`config.mk`:
```
export PLATFORM = ihp-sg13g2
export DESIGN_NAME = mm_result_writer_flat
export DESIGN_NICKNAME = d
export VERILOG_FILES = /design/src/rtl/mm_result_writer_pkg.sv /design/src/rtl/mm_result_writer_if.sv /design/src/rtl/mm_wr_skid.sv /design/src/rtl/mm_result_writer.sv /design/src/flat_wrapper.sv
export SDC_FILE = /design/constraint.sdc
export NUM_CORES = 1
export LEC_CHECK = 0
export ABC_AREA = 0
export BUFFER_PORTS_ARGS = -buffer_cell sg13g2_buf_1
export CORE_AREA = 24 24 190 193
export DETAILED_ROUTE_END_ITERATION = 7
export DIE_AREA = 0 0 214 217
export MAX_ROUTING_LAYER = Metal4
export PLACE_DENSITY = 0.81
export RECOVER_POWER = 25
export SKIP_LAST_GASP = 1
export SLEW_MARGIN = 25
export SYNTH_ARGS = -nofsm -noshare
export SYNTH_HDL_FRONTEND = slang
export SYNTH_SLANG_ARGS = --single-unit
```
`constraint.sdc`:
```
create_clock -name clk -period 2.2 [get_ports clk]
set_clock_uncertainty 0.05 [all_clocks]
set_input_delay 0.44 -clock clk [delete_from_list [all_inputs] [get_ports clk]]
set_output_delay 0.44 -clock clk [all_outputs]
set_load 0.005 [all_outputs]
```
`src/rtl/mm_result_writer_pkg.sv`:
```
// Shared parameters for the Montgomery-multiplier result writer: top-FSM state codes,
// defaults, destination-mask bit positions and the state-to-mask decode.
package mm_result_writer_pkg;

    localparam int unsigned WORD_W         = 32;
    localparam int unsigned NUM_WORDS_DEF  = 16;
    localparam int unsigned SKID_DEPTH_DEF = 4;

    // Top-FSM state codes; 3'd6 and 3'd7 are unused
    localparam logic [2:0] ENTER1 = 3'd0;
    localparam logic [2:0] ENTER2 = 3'd1;
    localparam logic [2:0] SS_MM  = 3'd2;
    localparam logic [2:0] CS_MM  = 3'd3;
    localparam logic [2:0] CS_PR  = 3'd4;
    localparam logic [2:0] EXIT   = 3'd5;

    localparam int unsigned MASK_SS0   = 0;
    localparam int unsigned MASK_SS1   = 1;
    localparam int unsigned MASK_SS2   = 2;
    localparam int unsigned MASK_CS    = 3;
    localparam int unsigned MASK_CS_PR = 4;
    localparam int unsigned MASK_SS_PR = 5;
    localparam int unsigned MASK_OUT   = 6;
    localparam int unsigned NUM_DEST   = 7;

    typedef logic [NUM_DEST-1:0] dest_mask_t;

    typedef enum logic [1:0] {WrIdle, WrCollect, WrDrain} wr_state_e;

    function automatic dest_mask_t dest_mask(input logic [2:0] code);
        dest_mask_t m;
        m = '0;
        case (code)
            ENTER1: begin
                m[MASK_SS0] = 1'b1;
                m[MASK_SS1] = 1'b1;
                m[MASK_SS2] = 1'b1;
            end
            ENTER2: m[MASK_CS] = 1'b1;
            SS_MM: begin
                m[MASK_SS0]   = 1'b1;
                m[MASK_SS1]   = 1'b1;
                m[MASK_SS2]   = 1'b1;
                m[MASK_SS_PR] = 1'b1;
            end
            CS_MM: begin
                m[MASK_CS]    = 1'b1;
                m[MASK_CS_PR] = 1'b1;
            end
            CS_PR:   m[MASK_CS]  = 1'b1;
            EXIT:    m[MASK_OUT] = 1'b1;
            default: m = '0;
        endcase
        return m;
    endfunction

endpackage

```
`src/rtl/mm_result_writer_if.sv`:
```
// Destination-FIFO write bus of the result writer: per-FIFO full flags in, write
// strobes and the shared write word out.
interface mm_result_writer_if;
    import mm_result_writer_pkg::*;

    logic              SS0_full, SS1_full, SS2_full, CS_full, CS_PR_full, SS_PR_full, OUT_full;
    logic              WR_SS0_EN, WR_SS1_EN, WR_SS2_EN, WR_CS_EN, WR_CS_PR_EN, WR_SS_PR_EN;
    logic              WR_OUT_EN;
    logic [WORD_W-1:0] wr_data;

    modport master (
        input  SS0_full, SS1_full, SS2_full, CS_full, CS_PR_full, SS_PR_full, OUT_full,
        output WR_SS0_EN, WR_SS1_EN, WR_SS2_EN, WR_CS_EN, WR_CS_PR_EN, WR_SS_PR_EN, WR_OUT_EN,
        output wr_data
    );

    modport slave (
        output SS0_full, SS1_full, SS2_full, CS_full, CS_PR_full, SS_PR_full, OUT_full,
        input  WR_SS0_EN, WR_SS1_EN, WR_SS2_EN, WR_CS_EN, WR_CS_PR_EN, WR_SS_PR_EN, WR_OUT_EN,
        input  wr_data
    );

endinterface

```
`src/rtl/mm_wr_skid.sv`:
```
// Result holding buffer: synchronous FIFO with flush; a push into a full buffer without a
// concurrent pop is dropped. DEPTH must be a power of two so the pointers wrap naturally.
module mm_wr_skid #(
    parameter int unsigned DEPTH = 4,
    parameter int unsigned WIDTH = 32
) (
    input  logic             clk,
    input  logic             rstn,
    input  logic             flush,
    input  logic             push,
    input  logic [WIDTH-1:0] push_data,
    input  logic             pop,
    output logic [WIDTH-1:0] pop_data,
    output logic             full,
    output logic             empty
);

    localparam int unsigned PTR_W = $clog2(DEPTH);
    localparam int unsigned CNT_W = $clog2(DEPTH + 1);

    logic [PTR_W-1:0] wr_ptr_q, rd_ptr_q;
    logic [CNT_W-1:0] count_q;
    logic [WIDTH-1:0] mem_q [DEPTH];
    logic             do_push, do_pop;

    assign full     = (count_q == CNT_W'(DEPTH));
    assign empty    = (count_q == '0);
    assign do_pop   = pop && !empty;
    assign do_push  = push && (!full || do_pop);
    assign pop_data = mem_q[rd_ptr_q];

    always_ff @(posedge clk or negedge rstn) begin
        if (!rstn) begin
            wr_ptr_q <= '0;
            rd_ptr_q <= '0;
            count_q  <= '0;
        end else if (flush) begin
            wr_ptr_q <= '0;
            rd_ptr_q <= '0;
            count_q  <= '0;
        end else begin
            if (do_push) wr_ptr_q <= wr_ptr_q + PTR_W'(1);
            if (do_pop)  rd_ptr_q <= rd_ptr_q + PTR_W'(1);
            if (do_push && !do_pop)      count_q <= count_q + CNT_W'(1);
            else if (do_pop && !do_push) count_q <= count_q - CNT_W'(1);
        end
    end

    always_ff @(posedge clk) begin
        if (do_push && !flush) mem_q[wr_ptr_q] <= push_data;
    end

endmodule

```
`src/rtl/mm_result_writer.sv`:
```
// Routes Montgomery-multiplier result words to the destination FIFOs selected by the top
// FSM state. Define MM_WR_OVF_CHK_EN to enable the sticky skid-overflow flag.
module mm_result_writer
    import mm_result_writer_pkg::*;
#(
    parameter int unsigned NUM_WORDS  = NUM_WORDS_DEF,
    parameter int unsigned SKID_DEPTH = SKID_DEPTH_DEF
) (
    input  logic                      clk,
    input  logic                      rstn,
    input  logic [2:0]                state,
    input  logic                      mm_start,
    input  logic                      res_valid,
    input  logic [WORD_W-1:0]         res_data,
    mm_result_writer_if.master        wr_bus,
    output logic                      busy,
    output logic                      mm_done,
    output logic                      ovf
);

    localparam int unsigned CNT_W = $clog2(NUM_WORDS + 1);

    wr_state_e         st_q, st_d;
    dest_mask_t        mask_q, full_vec, wr_en_q;
    logic [CNT_W-1:0]  acc_cnt_q, wr_cnt_q;
    logic [WORD_W-1:0] wr_data_q, wdata, skid_pop_data;
    logic              mm_done_q, done_now;
    logic              accept, mask_full, can_wr, bypass, write;
    logic              skid_push, skid_pop, skid_full, skid_empty;

    always_comb begin
        full_vec             = '0;
        full_vec[MASK_SS0]   = wr_bus.SS0_full;
        full_vec[MASK_SS1]   = wr_bus.SS1_full;
        full_vec[MASK_SS2]   = wr_bus.SS2_full;
        full_vec[MASK_CS]    = wr_bus.CS_full;
        full_vec[MASK_CS_PR] = wr_bus.CS_PR_full;
        full_vec[MASK_SS_PR] = wr_bus.SS_PR_full;
        full_vec[MASK_OUT]   = wr_bus.OUT_full;
    end

    always_ff @(posedge clk or negedge rstn) begin
        if (!rstn) st_q <= WrIdle;
        else       st_q <= st_d;
    end

    always_comb begin
        st_d = st_q;
        unique case (st_q)
            WrIdle:    if (mm_start) st_d = WrCollect;
            WrCollect: begin
                if (mm_start) st_d = WrCollect;
                else if (accept && acc_cnt_q == CNT_W'(NUM_WORDS - 1)) st_d = WrDrain;
            end
            WrDrain: begin
                if (mm_start) st_d = WrCollect;
                else if (wr_cnt_q == CNT_W'(NUM_WORDS)) st_d = WrIdle;
            end
            default: st_d = WrIdle;
        endcase
    end

    // An incoming word bypasses an empty skid straight into the output register
    always_comb begin
        busy      = (st_q != WrIdle);
        accept    = (st_q == WrCollect) && res_valid && !mm_start;
        mask_full = |(mask_q & full_vec);
        can_wr    = busy && !mm_start && !mask_full;
        bypass    = can_wr && skid_empty && accept;
        skid_pop  = can_wr && !skid_empty;
        write     = skid_pop || bypass;
        wdata     = skid_empty ? res_data : skid_pop_data;
        skid_push = accept && !bypass && (!skid_full || skid_pop);
        done_now  = !mm_start && (st_q == WrDrain) && (wr_cnt_q == CNT_W'(NUM_WORDS));
    end

    always_ff @(posedge clk or negedge rstn) begin
        if (!rstn) begin
            mask_q    <= '0;
            acc_cnt_q <= '0;
            wr_cnt_q  <= '0;
            wr_en_q   <= '0;
            wr_data_q <= '0;
            mm_done_q <= 1'b0;
        end else begin
            wr_en_q   <= write ? mask_q : '0;
            wr_data_q <= (write && |mask_q) ? wdata : '0;
            mm_done_q <= done_now;
            if (mm_start) begin
                mask_q    <= dest_mask(state);
                acc_cnt_q <= '0;
                wr_cnt_q  <= '0;
            end else begin
                if (accept) acc_cnt_q <= acc_cnt_q + CNT_W'(1);
                if (write)  wr_cnt_q  <= wr_cnt_q + CNT_W'(1);
            end
        end
    end

    mm_wr_skid #(
        .DEPTH (SKID_DEPTH),
        .WIDTH (WORD_W)
    ) u_skid (
        .clk       (clk),
        .rstn      (rstn),
        .flush     (mm_start),
        .push      (skid_push),
        .push_data (res_data),
        .pop       (skid_pop),
        .pop_data  (skid_pop_data),
        .full      (skid_full),
        .empty     (skid_empty)
    );

`ifdef MM_WR_OVF_CHK_EN
    logic ovf_q;
    always_ff @(posedge clk or negedge rstn) begin
        if (!rstn)                                      ovf_q <= 1'b0;
        else if (mm_start)                              ovf_q <= 1'b0;
        else if (accept && !bypass && skid_full && !skid_pop) ovf_q <= 1'b1;
    end
    assign ovf = ovf_q;
`else
    assign ovf = 1'b0;
`endif

    assign mm_done            = mm_done_q;
    assign wr_bus.wr_data     = wr_data_q;
    assign wr_bus.WR_SS0_EN   = wr_en_q[MASK_SS0];
    assign wr_bus.WR_SS1_EN   = wr_en_q[MASK_SS1];
    assign wr_bus.WR_SS2_EN   = wr_en_q[MASK_SS2];
    assign wr_bus.WR_CS_EN    = wr_en_q[MASK_CS];
    assign wr_bus.WR_CS_PR_EN = wr_en_q[MASK_CS_PR];
    assign wr_bus.WR_SS_PR_EN = wr_en_q[MASK_SS_PR];
    assign wr_bus.WR_OUT_EN   = wr_en_q[MASK_OUT];

endmodule

```
`src/flat_wrapper.sv`:
```
// flat-port wrapper written by rule: the top's interface ports become plain ports
module mm_result_writer_flat import mm_result_writer_pkg::*;
#(
    parameter int unsigned NUM_WORDS  = NUM_WORDS_DEF,
    parameter int unsigned SKID_DEPTH = SKID_DEPTH_DEF
)
  (clk, rstn, state, mm_start, res_valid, res_data, busy, mm_done, ovf, wr_bus_SS0_full, wr_bus_SS1_full, wr_bus_SS2_full, wr_bus_CS_full, wr_bus_CS_PR_full, wr_bus_SS_PR_full, wr_bus_OUT_full, wr_bus_WR_SS0_EN, wr_bus_WR_SS1_EN, wr_bus_WR_SS2_EN, wr_bus_WR_CS_EN, wr_bus_WR_CS_PR_EN, wr_bus_WR_SS_PR_EN, wr_bus_WR_OUT_EN, wr_bus_wr_data);
  mm_result_writer_if wr_bus_i ();
  input  logic clk;
  input  logic rstn;
  input  logic [2:0] state;
  input  logic mm_start;
  input  logic res_valid;
  input  logic [WORD_W-1:0] res_data;
  output logic busy;
  output logic mm_done;
  output logic ovf;
  input wire logic [$bits(wr_bus_i.SS0_full)-1:0] wr_bus_SS0_full;
  input wire logic [$bits(wr_bus_i.SS1_full)-1:0] wr_bus_SS1_full;
  input wire logic [$bits(wr_bus_i.SS2_full)-1:0] wr_bus_SS2_full;
  input wire logic [$bits(wr_bus_i.CS_full)-1:0] wr_bus_CS_full;
  input wire logic [$bits(wr_bus_i.CS_PR_full)-1:0] wr_bus_CS_PR_full;
  input wire logic [$bits(wr_bus_i.SS_PR_full)-1:0] wr_bus_SS_PR_full;
  input wire logic [$bits(wr_bus_i.OUT_full)-1:0] wr_bus_OUT_full;
  output wire logic [$bits(wr_bus_i.WR_SS0_EN)-1:0] wr_bus_WR_SS0_EN;
  output wire logic [$bits(wr_bus_i.WR_SS1_EN)-1:0] wr_bus_WR_SS1_EN;
  output wire logic [$bits(wr_bus_i.WR_SS2_EN)-1:0] wr_bus_WR_SS2_EN;
  output wire logic [$bits(wr_bus_i.WR_CS_EN)-1:0] wr_bus_WR_CS_EN;
  output wire logic [$bits(wr_bus_i.WR_CS_PR_EN)-1:0] wr_bus_WR_CS_PR_EN;
  output wire logic [$bits(wr_bus_i.WR_SS_PR_EN)-1:0] wr_bus_WR_SS_PR_EN;
  output wire logic [$bits(wr_bus_i.WR_OUT_EN)-1:0] wr_bus_WR_OUT_EN;
  output wire logic [$bits(wr_bus_i.wr_data)-1:0] wr_bus_wr_data;
  assign wr_bus_i.SS0_full = wr_bus_SS0_full;
  assign wr_bus_i.SS1_full = wr_bus_SS1_full;
  assign wr_bus_i.SS2_full = wr_bus_SS2_full;
  assign wr_bus_i.CS_full = wr_bus_CS_full;
  assign wr_bus_i.CS_PR_full = wr_bus_CS_PR_full;
  assign wr_bus_i.SS_PR_full = wr_bus_SS_PR_full;
  assign wr_bus_i.OUT_full = wr_bus_OUT_full;
  assign wr_bus_WR_SS0_EN = wr_bus_i.WR_SS0_EN;
  assign wr_bus_WR_SS1_EN = wr_bus_i.WR_SS1_EN;
  assign wr_bus_WR_SS2_EN = wr_bus_i.WR_SS2_EN;
  assign wr_bus_WR_CS_EN = wr_bus_i.WR_CS_EN;
  assign wr_bus_WR_CS_PR_EN = wr_bus_i.WR_CS_PR_EN;
  assign wr_bus_WR_SS_PR_EN = wr_bus_i.WR_SS_PR_EN;
  assign wr_bus_WR_OUT_EN = wr_bus_i.WR_OUT_EN;
  assign wr_bus_wr_data = wr_bus_i.wr_data;
  mm_result_writer #(.NUM_WORDS(NUM_WORDS), .SKID_DEPTH(SKID_DEPTH)) u_core (.clk(clk), .rstn(rstn), .state(state), .mm_start(mm_start), .res_valid(res_valid), .res_data(res_data), .wr_bus(wr_bus_i), .busy(busy), .mm_done(mm_done), .ovf(ovf));
endmodule
```
==> reports/qor.csv, run 1 <==
stage;metric;value;unit
cells_and_area;Final #Nets;951;
place;IO Port Bufs;86;
floorplanning;# Taps;0;
floorplanning;row cnt;44;
global_routing;first-pass GRT wire length;42070;µm
global_routing;antenna violations before repair;0;
critical_path;Reg2Reg Capture Point;u_core.u_skid.mem_q[3][11]$_DFFE_PP_;
timing;max-fanout violation count;1;
synth;sequential fraction of the synthesis area;0.5913;
route;Avg WL per Cell;30.01;µm
clocking;H-tree levels;5;
timing;Final setup viols;0;
floorplanning;Top Ports;88;
synth;synth top area cells;dfrbpq_1, mux2_1, mux4_1, nand2_1, buf_16;
clocking;Worst-Skew Late Latency;0.38;ns
timing;Slew HR;0.8442;
critical_path;crit path kind;reg -> reg;
timing;RSZ-0062 raised after global routing;false;
route;starting DRC count in detailed routing;204;
clocking;Clk Tree Root Cell;buf_8;
route;vias per cell;5.961;
cells_and_area;Area Growth Syn to Fin;17.28;%
critical_path;r2r startpoint;u_core.st_q[0]$_DFFE_PN0P_;
floorplanning;Die W;214;µm
clocking;total CTS buffers;49;
floorplanning;Initial Util;0.5715;
power;Max rail drop VDD;5.811;mV
global_routing;aggregate global-route resource usage;0.1088;
hold_path;Endpoint, Worst Hold;u_core.mask_q[2]$_DFFE_PN0P_;
synth;Synth top cells by count;dfrbpq_1, mux2_1, nand2_1;
hold_path;Hold WC Path Type;in -> reg;
route;post-route ant nets;0;
critical_path;CP arrival;1.96;ns
synth;synth warn;1;
synth;Yosys reg bits;190;
place;gp weighted congestion;0.6268;
route;drt drc;0;
route;DRT Pass-1 Iters;4;
clocking;# hold bufs at CTS;0;
hold_path;hold wc startpoint;state[2];
cells_and_area;Core Util, Final;0.6703;
floorplanning;Die Y;217;µm
synth;top-area cell type share of the netlist area;0.5913;
power;Leakage Power;0.6992;µW
timing;Final Cycle Share;0.7971;
clocking;clk sink count;190;
critical_path;worst reg2reg setup slack;0.45;ns
timing;worst slew pin tran;0.3908;ns
global_routing;vias in the first global route;5895;
clocking;Setup Buffers After CTS;0;
cells_and_area;ANT cells;0;
timing;Max Clk Rate;570.3;MHz
global_routing;largest net degree at the start of global routing;17;
cells_and_area;# fillers;1215;
hold_path;hold depth;2;
synth;synthesized area per cell;25.39;µm²
timing;max-slew violations;0;
synth;Synth cell types;38;
critical_path;Startpoint Class;flip-flop;
clocking;largest buffer count on any clock path;3;
critical_path;CP Cell Sequence;or2_1 > nand2_2 > or3_1 > mux2_2 > nand3_1 > buf_2 > buf_1 > mux2_1;
critical_path;critical path endpoint category;flip-flop;
status;status;finished with violations;
synth;Gate Count Post-Synth;620;
place;Detail Placement HPWL;20380;µm
critical_path;crit-path max cell delay;0.27;ns
timing;min cycle time layout;1.754;ns
critical_path;Worst EP required;2.40;ns
floorplanning;die area;0.04644;mm²
route;Vias;5395;
critical_path;Worst Path Max Fanout;8;
clocking;post-cts gate resize count;0;
floorplanning;core area;0.02754;mm²
clocking;CTS tree;done;
synth;count leader, synth;dfrbpq_1;
power;PD cells;522.1;mW/mm²
synth;ys flop type;dfrbpq_1;
status;failing checks;fanout limit;
timing;Fin Setup TNS;0;ns
clocking;Reg clk slew, reported paths;0.03;ns
synth;Yosys top cell by area;dfrbpq_1;
timing;Final Hold Fails;0;
route;DRT Wirelength;27160;µm
synth;post-synthesis cell area;0.01574;mm²
global_routing;GR Overflow Total;0;
critical_path;worst reg-to-reg path cell count;8;
critical_path;slowest CP cell;buf_1;
flow_run;Max-cap violations;0;
cells_and_area;share of cells above drive strength 1;0.07514;
metal layers:
| metal | vias up | GRT usage | share of wire | wire length [µm] |
|---|---|---|---|---|
| Metal4 | 0 | 0 | 0.015 | 398 |
| Metal5 | - | - | 0 | 0 |
| Metal2 | 2500 | 0.2019 | 0.56 | 15150 |
| Metal1 | 2817 | - | - | - |
| Metal3 | 78 | 0.1213 | 0.43 | 11610 |
how the worst max path moves through the flow:
stage,from,to,slack [ns],cells past startpoint
CTS,u_core.st_q[0]$_DFFE_PN0P_,u_core.u_skid.mem_q[3][11]$_DFFE_PP_,0.42,8
finish,u_core.st_q[0]$_DFFE_PN0P_,u_core.u_skid.mem_q[3][11]$_DFFE_PP_,0.45,8
detailed placement,wr_bus_SS1_full,u_core.u_skid.mem_q[3][11]$_DFFE_PP_,0.18,9
floorplan,wr_bus_CS_full,u_core.u_skid.mem_q[0][10]$_DFFE_PP_,0.48,10
global route,u_core.st_q[0]$_DFFE_PN0P_,u_core.u_skid.mem_q[3][11]$_DFFE_PP_,0.31,8
global placement,wr_bus_SS1_full,u_core.u_skid.mem_q[3][19]$_DFFE_PP_,0.22,9
cell usage in the layout, fill, tap and decap left out, types with 2 or more instances in the layout:
master	Yosys	final
buf_4	1	3
mux2_1	127	127
mux2_2	4	4
nand3_1	6	6
o21ai_1	9	9
nand4_1	6	6
and2_1	8	8
xor2_1	7	7
nand2_1	70	70
buf_2	5	7
dfrbpq_1	190	190
nand3b_1	4	4
buf_16	10	16
nor2b_1	7	7
nor3_1	5	5
or2_1	2	2
nor2_1	15	15
tiehi	1	128
buf_8	8	33
inv_1	5	7
or3_1	2	2
nand2b_1	10	10
xnor2_1	4	4
a21oi_1	42	42
buf_1	23	144
mux4_1	32	32
a22oi_1	3	3
and4_1	2	2
nor4_1	3	3
power breakdown:
| part | total, µW | switching [µW] | internal [µW] |
|---|---|---|---|
| Clock | 3200 | 1040 | 2160 |
| Sequential | 5680 | 217 | 5470 |
| Combinational | 758 | 289 | 469 |
| Total | 9640 | 1540 | 8100 |
state kept, by name, indices dropped and copies added, names as in the netlist:
name and cells:
u_core.wr_en_q 5, u_core.mask_q 5, u_core.u_skid.rd_ptr_q 2, u_core.u_skid.wr_ptr_q 2, u_core.u_skid.count_q 3, u_core.st_q 2, u_core.u_skid.mem_q 128, u_core.mm_done 1
u_core.wr_bus.wr_data 32, u_core.acc_cnt_q 5, u_core.wr_cnt_q 5
cell type report:
type / count / area (µm²) / area share
repair buffers: 154 / 1152 / 0.06241
multi-input cells: 375 / 5516 / 0.2988
clock inverters: 2 / 10.89 / 0.0005897
clock buffers: 49 / 1504 / 0.08147
inverters: 6 / 34.47 / 0.001867
flip-flops and latches: 190 / 9308 / 0.5042
tie cells: 129 / 936.2 / 0.05071
through the flow:
stage / setup slack [ns] / cell area, µm² / hold slack, ns / std cells / total power, µW
finish: 0.4465 / 18460 / 0.2168 / 905 / 9638
global route: 0.3075 / 18460 / 0.1830 / 905 / 9930
CTS: 0.4239 / 18460 / 0.1864 / 905 / 9674
detailed placement: 0.1761 / 16950 / 0.2487 / 854 / 6468
global placement: 0.2214 / 16950 / 0.2386 / 854 / 6405
floorplan: 0.4848 / 16660 / 0.2208 / 747 / 6247
cells by family (layout without fill, tap and decap cells):
family                 Yosys count  in the layout  synth area share
multiplexers                   163            163            0.2289
flip-flops                     190            190            0.5913
AO/OA/AOI/OAI                   55             55           0.03227
AND/OR/NAND/NOR                146            146           0.07907
buffers and inverters           53            211           0.05740
other                            2            129         0.0009221
XOR/XNOR                        11             11           0.01014
worst max-delay path, delay by kind of cell (launching register included):
kind | cells | cell delay [ns]
buffers and inverters | 2 | 0.43
and+or+nand+nor | 4 | 0.50
muxes | 2 | 0.43
DFF | 1 | 0.22
(Power assumes the default switching activity.)
==> run 2: changes to the inputs <==
--- a/config.mk
+++ b/config.mk
@@ -7,11 +7,11 @@
 export LEC_CHECK = 0
 export ABC_AREA = 0
 export BUFFER_PORTS_ARGS = -buffer_cell sg13g2_buf_1
-export CORE_AREA = 24 24 190 193
+export CORE_AREA = 24 24 198 201
 export DETAILED_ROUTE_END_ITERATION = 7
-export DIE_AREA = 0 0 214 217
+export DIE_AREA = 0 0 222 225
 export MAX_ROUTING_LAYER = Metal4
-export PLACE_DENSITY = 0.81
+export PLACE_DENSITY = 0.77
 export RECOVER_POWER = 25
 export SKIP_LAST_GASP = 1
 export SLEW_MARGIN = 25
==> constraint.sdc (replaced) <==
create_clock -name clk -period 1.5 [get_ports clk]
set_clock_uncertainty 0.05 [all_clocks]
set_input_delay 0.3 -clock clk [delete_from_list [all_inputs] [get_ports clk]]
set_output_delay 0.3 -clock clk [all_outputs]
set_load 0.005 [all_outputs]
==> run 2 against run 1 <==
  * The run still ends with fanout limit unresolved
  * Count of clock-buffer cells in the layout stayed put
  * Combinational power increased by 54%
  * Wire length shrank 0.52%
  * Core utilization decreased by 2.8 points
  * Sequential power up 46%
  * Die area rose by 7.6%
  * First-iteration DRC count is 20% higher
  * Maximum frequency grew 18%
  * Non-clock buffer count increased by 37
  * Power grew 47%
  * Setup slack got worse by 0.43 ns
==> reports/qor.csv, run 2 (synthesized netlist as in run 1, its figures left out) <==
stage;metric;value;unit
global_routing;GR Overflow Total;0;
global_routing;first-pass GRT wire length;41100;µm
clocking;Reg clk slew, reported paths;0.03;ns
timing;max-slew violations;0;
critical_path;Worst Path Max Fanout;7;
power;PD cells;730.6;mW/mm²
clocking;H-tree levels;5;
critical_path;critical path endpoint category;flip-flop;
cells_and_area;max reg flops;128;
cells_and_area;share of cells above drive strength 1;0.1189;
timing;max-fanout violation count;1;
cells_and_area;Largest Register;u_core.u_skid.mem_q;
cells_and_area;most frequent cells in the layout;dfrbpq_1, buf_1, tiehi;
route;DRT Pass-1 Iters;4;
place;IO Port Bufs;86;
floorplanning;die area;0.04995;mm²
clocking;clk sink count;190;
cells_and_area;Final #Nets;988;
route;drt drc;0;
timing;Final Cycle Share;0.9879;
global_routing;largest net degree at the start of global routing;17;
critical_path;Top cell by count, worst path;buf_1;
global_routing;vias in the first global route;5855;
critical_path;CP Cell Sequence;buf_1 > nor2b_2 > nand2_1 > nor2_1 > and3_2 > buf_8 > buf_1 > mux2_2;
place;Detail Placement HPWL;19880;µm
floorplanning;Top Ports;88;
critical_path;r2r startpoint;u_core.st_q[0]$_DFFE_PN0P_;
cells_and_area;Final Non-Filler Cells;942;
route;Vias;5446;
floorplanning;Initial Util;0.5210;
place;gp weighted congestion;0.6043;
status;status;finished with violations;
timing;Final setup viols;0;
cells_and_area;Core Util, Final;0.6424;
route;Avg WL per Cell;28.68;µm
clocking;Clk Tree Root Cell;buf_8;
cells_and_area;commonest non-fill, non-tap cell in the layout;dfrbpq_1;
clocking;CTS tree;done;
route;vias per cell;5.781;
clocking;Worst-Skew Late Latency;0.37;ns
power;Cell Int Power;11920;µW
floorplanning;core area;0.03021;mm²
timing;min cycle time layout;1.482;ns
critical_path;crit-path max cell delay;0.23;ns
power;Sw Pwr;2256;µW
critical_path;Startpoint Class;flip-flop;
floorplanning;# Taps;0;
power;Sw Share;0.1591;
critical_path;crit path kind;reg -> reg;
timing;RSZ-0062 raised after global routing;true;
global_routing;antenna violations before repair;0;
power;Leakage Power;0.8317;µW
cells_and_area;ANT cells;0;
critical_path;slowest CP cell;and3_2;
route;DRT Wirelength;27020;µm
timing;Slew HR;0.8791;
power;Max rail drop VDD;8.562;mV
clocking;largest buffer count on any clock path;3;
place;Placed Cells;882;
power;sequential share of power;0.587;
power;Logic pwr share;0.083;
critical_path;CP arrival;1.69;ns
status;failing checks;fanout limit;
timing;worst slew pin tran;0.3031;ns
timing;Final Hold Fails;0;
route;starting DRC count in detailed routing;244;
flow_run;Max-cap violations;0;
route;post-route ant nets;0;
clocking;total CTS buffers;49;
timing;Max Clk Rate;674.8;MHz
floorplanning;Die Y;225;µm
global_routing;aggregate global-route resource usage;0.09906;
cells_and_area;Area Growth Syn to Fin;23.31;%
timing;Min Hold Slack;0.07049;ns
critical_path;Reg2Reg Capture Point;u_core.u_skid.mem_q[1][30]$_DFFE_PP_;
critical_path;worst reg2reg setup slack;0.02;ns
critical_path;worst reg-to-reg path cell count;8;
critical_path;Worst EP required;1.70;ns
hold_path;Hold WC Path Type;in -> async;
power;clock group share of total power;0.331;
floorplanning;Die W;222;µm
floorplanning;row cnt;46;
timing;Fin Setup TNS;0;ns
power;Pwr Total;14180;µW
run 2: changes by cell type in the layout (fill, tap and decap cells not counted):
cell,before,now
buf_8,33,51
buf_2,7,16
buf_16,16,24
buf_4,3,9
buf_1,144,140
nor2b_1,7,6
nor2b_2,0,1
nor3_1,5,4
nor3_2,0,1
nor4_1,3,2
nor4_2,0,1
run 2: how the worst max path moves through the flow:
stage / to / depth (start not counted) / start / slack [ns]
after floorplan: u_core.u_skid.mem_q[1][0]$_DFFE_PP_ / 10 / wr_bus_SS_PR_full / -0.04
after global placement: u_core.u_skid.mem_q[2][29]$_DFFE_PP_ / 9 / wr_bus_CS_full / -0.13
after detailed placement: u_core.u_skid.mem_q[0][0]$_DFFE_PP_ / 9 / wr_bus_CS_full / -0.13
after CTS: u_core.u_skid.mem_q[0][0]$_DFFE_PP_ / 8 / u_core.mask_q[4]$_DFFE_PN0P_ / 0.004
after global routing: u_core.u_skid.mem_q[1][0]$_DFFE_PP_ / 8 / u_core.st_q[0]$_DFFE_PN0P_ / -0.08
final: u_core.u_skid.mem_q[1][30]$_DFFE_PP_ / 8 / u_core.st_q[0]$_DFFE_PN0P_ / 0.02
run 2: metal layers:
layer | share of wire | GRT usage | routed length [µm] | vias to the layer above
Metal5 | 0 | - | 0 | -
Metal4 | 0.014 | 0 | 384 | 0
Metal3 | 0.43 | 0.1137 | 11640 | 63
Metal2 | 0.56 | 0.1798 | 15000 | 2477
Metal1 | - | - | - | 2906
run 2: layout make-up:
cell class                      count  area (µm²)
Clock inverter                      2       10.89
Inverter                            6       34.47
Sequential cell                   190        9308
Fill cell                        1357       10800
Clock buffer                       49        1504
Timing Repair Buffer              191        2079
Tie cell                          129       936.2
Multi-Input combinational cell    375        5538
run 2: power groups by stage:
stage,Sequential (µW),Combinational [µW],Clock (µW)
after floorplan,8260,906,0
after global placement,8360,1120,0
after detailed placement,8380,1150,0
after CTS,8320,1160,4720
after global routing,8380,1280,4950
final,8320,1170,4690
run 2: worst max-delay path, delay by kind of cell (launching register included):
kind / cells / cell delay [ns]
buf+inv: 3 / 0.29
flops: 1 / 0.17
mux: 1 / 0.17
simple gates: 4 / 0.69
run 2: metrics by stage:
stage / cell area, µm² / setup WS (ns)
final: 19410 / 0.01814
after global routing: 19410 / -0.07501
after CTS: 19110 / 0.003855
after detailed placement: 17600 / -0.1323
after global placement: 17600 / -0.1293
after floorplan: 16740 / -0.04236
run 2: timing repair:
item                                    4_1_cts  5_1_grt
endpoints found under the setup margin        1      153
resized for setup                             0       20
pin swaps                                     1        3
gates cloned                                  0        0
hold buffers                                  0        0
setup buffers                                 0        9
==> run 3: changes to the inputs <==
--- a/config.mk
+++ b/config.mk
@@ -7,9 +7,9 @@
 export LEC_CHECK = 0
 export ABC_AREA = 0
 export BUFFER_PORTS_ARGS = -buffer_cell sg13g2_buf_1
-export CORE_AREA = 24 24 198 201
+export CORE_AREA = 24 24 190 209
 export DETAILED_ROUTE_END_ITERATION = 7
-export DIE_AREA = 0 0 222 225
+export DIE_AREA = 0 0 214 233
 export MAX_ROUTING_LAYER = Metal4
 export PLACE_DENSITY = 0.77
 export RECOVER_POWER = 25
==> run 3 against run 2 <==
  * Power fell by 0.16%
  * Sequential power hardly changed
  * Largest cell class unchanged
  * Critical path type unchanged
  * Register-to-register slack improved by 0.03 ns
  * Highest routed layer unchanged
  * The flow still finishes with violations (fanout limit)
==> reports/qor.csv, run 3 (synthesized netlist as in run 1, its figures left out) <==
stage;metric;value;unit
clocking;H-tree levels;5;
status;status;finished with violations;
global_routing;aggregate global-route resource usage;0.09753;
global_routing;antenna violations before repair;0;
route;Metal4 WL;129;µm
global_routing;GR Overflow Total;0;
timing;min cycle time layout;1.456;ns
clocking;total CTS buffers;49;
power;PD cells;738.6;mW/mm²
cells_and_area;Largest Register;u_core.u_skid.mem_q;
route;Metal3 wire length;10960;µm
floorplanning;# Taps;0;
timing;Min Hold Slack;0.06836;ns
timing;Final setup viols;0;
route;post-route ant nets;0;
cells_and_area;commonest non-fill, non-tap cell in the layout;dfrbpq_1;
timing;max-fanout violation count;1;
route;starting DRC count in detailed routing;183;
clocking;CTS tree;done;
power;Leakage Power;0.8284;µW
place;gp weighted congestion;0.6318;
cells_and_area;most frequent cells in the layout;dfrbpq_1, buf_1, tiehi;
route;DRT Pass-1 Iters;4;
clocking;clk sink count;190;
cells_and_area;# fillers;1371;
timing;Fin Setup TNS;0;ns
timing;worst slew pin tran;0.2971;ns
timing;RSZ-0062 raised after global routing;true;
critical_path;Startpoint Class;flip-flop;
cells_and_area;ANT cells;0;
route;drt drc;0;
global_routing;vias in the first global route;5802;
clocking;Reg clk slew, reported paths;0.03;ns
critical_path;Worst Path Max Fanout;8;
critical_path;crit-path max cell delay;0.20;ns
floorplanning;row cnt;48;
critical_path;critical path endpoint category;flip-flop;
route;WL Metal2;14980;µm
critical_path;Buf/Inv on CP;2;
route;vias per cell;5.602;
cells_and_area;share of cells above drive strength 1;0.1166;
timing;Final Cycle Share;0.9708;
cells_and_area;Final #Nets;989;
flow_run;Max-cap violations;0;
timing;Max Clk Rate;686.7;MHz
global_routing;first-pass GRT wire length;40120;µm
critical_path;slowest CP cell;dfrbpq_1;
timing;Slew HR;0.8815;
timing;Final Hold Fails;0;
floorplanning;Initial Util;0.5239;
critical_path;crit path kind;reg -> reg;
floorplanning;Top Ports;88;
floorplanning;Die Y;233;µm
power;Max rail drop VDD;12.64;mV
floorplanning;Die W;214;µm
clocking;Worst-Skew Late Latency;0.38;ns
critical_path;Worst EP required;1.70;ns
hold_path;Hold WC Path Type;in -> reg;
place;Detail Placement HPWL;19670;µm
place;IO Port Bufs;86;
cells_and_area;max reg flops;128;
cells_and_area;final std cell area, no fill;0.01917;mm²
clocking;Clk Tree Root Cell;buf_8;
critical_path;CP Cell Sequence;or2_1 > nand2_2 > or3_1 > mux2_2 > nand4_1 > buf_2 > buf_8 > mux2_1;
clocking;largest buffer count on any clock path;3;
floorplanning;core area;0.03005;mm²
cells_and_area;Area Growth Syn to Fin;21.77;%
route;Vias;5283;
route;Avg WL per Cell;27.65;µm
place;Placed Area;0.01757;mm²
route;DRT Wirelength;26070;µm
global_routing;largest net degree at the start of global routing;17;
timing;max-slew violations;0;
floorplanning;die area;0.04986;mm²
critical_path;CP arrival;1.66;ns
status;failing checks;fanout limit;
critical_path;CP top delay family;simple AND/OR/NAND/NOR gates;
run 3: cell count changes in the layout (fill, tap and decap cells not counted), sizes merged:
cell / delta
buf: +1
run 3: where the power goes:
part	switching (µW)	internal, µW
Sequential	297	8020
Clock	1520	3170
Combinational	417	735
run 3: area by class of cell:
| cell class | instances | area (µm²) | share of cell area |
|---|---|---|---|
| inverter | 6 | 34.47 | 0.001798 |
| timing repair buffer | 192 | 1845 | 0.09626 |
| multi-input combinational | 375 | 5527 | 0.2883 |
| sequential | 190 | 9312 | 0.4858 |
| clock buffer | 49 | 1504 | 0.07847 |
| tie | 129 | 936.2 | 0.04884 |
| clock inverter | 2 | 10.89 | 0.0005679 |
run 3: metal layers:
| metal | global-route usage | share of wire |
|---|---|---|
| Metal2 | 0.1811 | 0.57 |
| Metal3 | 0.1086 | 0.42 |
| Metal4 | 0 | 0.0049 |
| Metal5 | - | 0 |
run 3: worst paths after layout:
kind                                            startpoint                                   to  slack (ns)  depth (start not counted)
worst max-delay path            u_core.st_q[0]$_DFFE_PN0P_  u_core.u_skid.mem_q[2][0]$_DFFE_PP_        0.04                          8
worst min-delay path                              state[2]         u_core.mask_q[2]$_DFFE_PN0P_        0.07                          2
worst max register to register  u_core.st_q[0]$_DFFE_PN0P_  u_core.u_skid.mem_q[2][0]$_DFFE_PP_        0.04                          8
worst min register to register  u_core.st_q[0]$_DFFE_PN0P_             u_core.mm_done$_DFF_PN0_        0.24                          1
max in group asynchronous                             rstn   u_core.wr_bus.wr_data[7]$_DFF_PN0_        0.70                          3
min in group asynchronous                             rstn  u_core.wr_bus.wr_data[19]$_DFF_PN0_        0.22                          1
run 3: per-stage QoR:
step           cells  power (µW)    util  worst slack (ns)
2_1_floorplan    747        9162       -          -0.04236
3_3_place_gp     884        9466  0.5849           -0.1157
3_5_place_dp     884        9514  0.5849           -0.1119
4_1_cts          935       14210  0.6353          0.003388
5_1_grt          943       14590  0.6380          -0.03007
6_report         943       14160  0.6380           0.04376
run 3: what timing repair did:
| action | in CTS | in global routing |
|---|---|---|
| setup buffers | 0 | 8 |
| hold buffers | 0 | 0 |
| endpoints found under the setup margin | 0 | 135 |
| resized for setup | 0 | 5 |
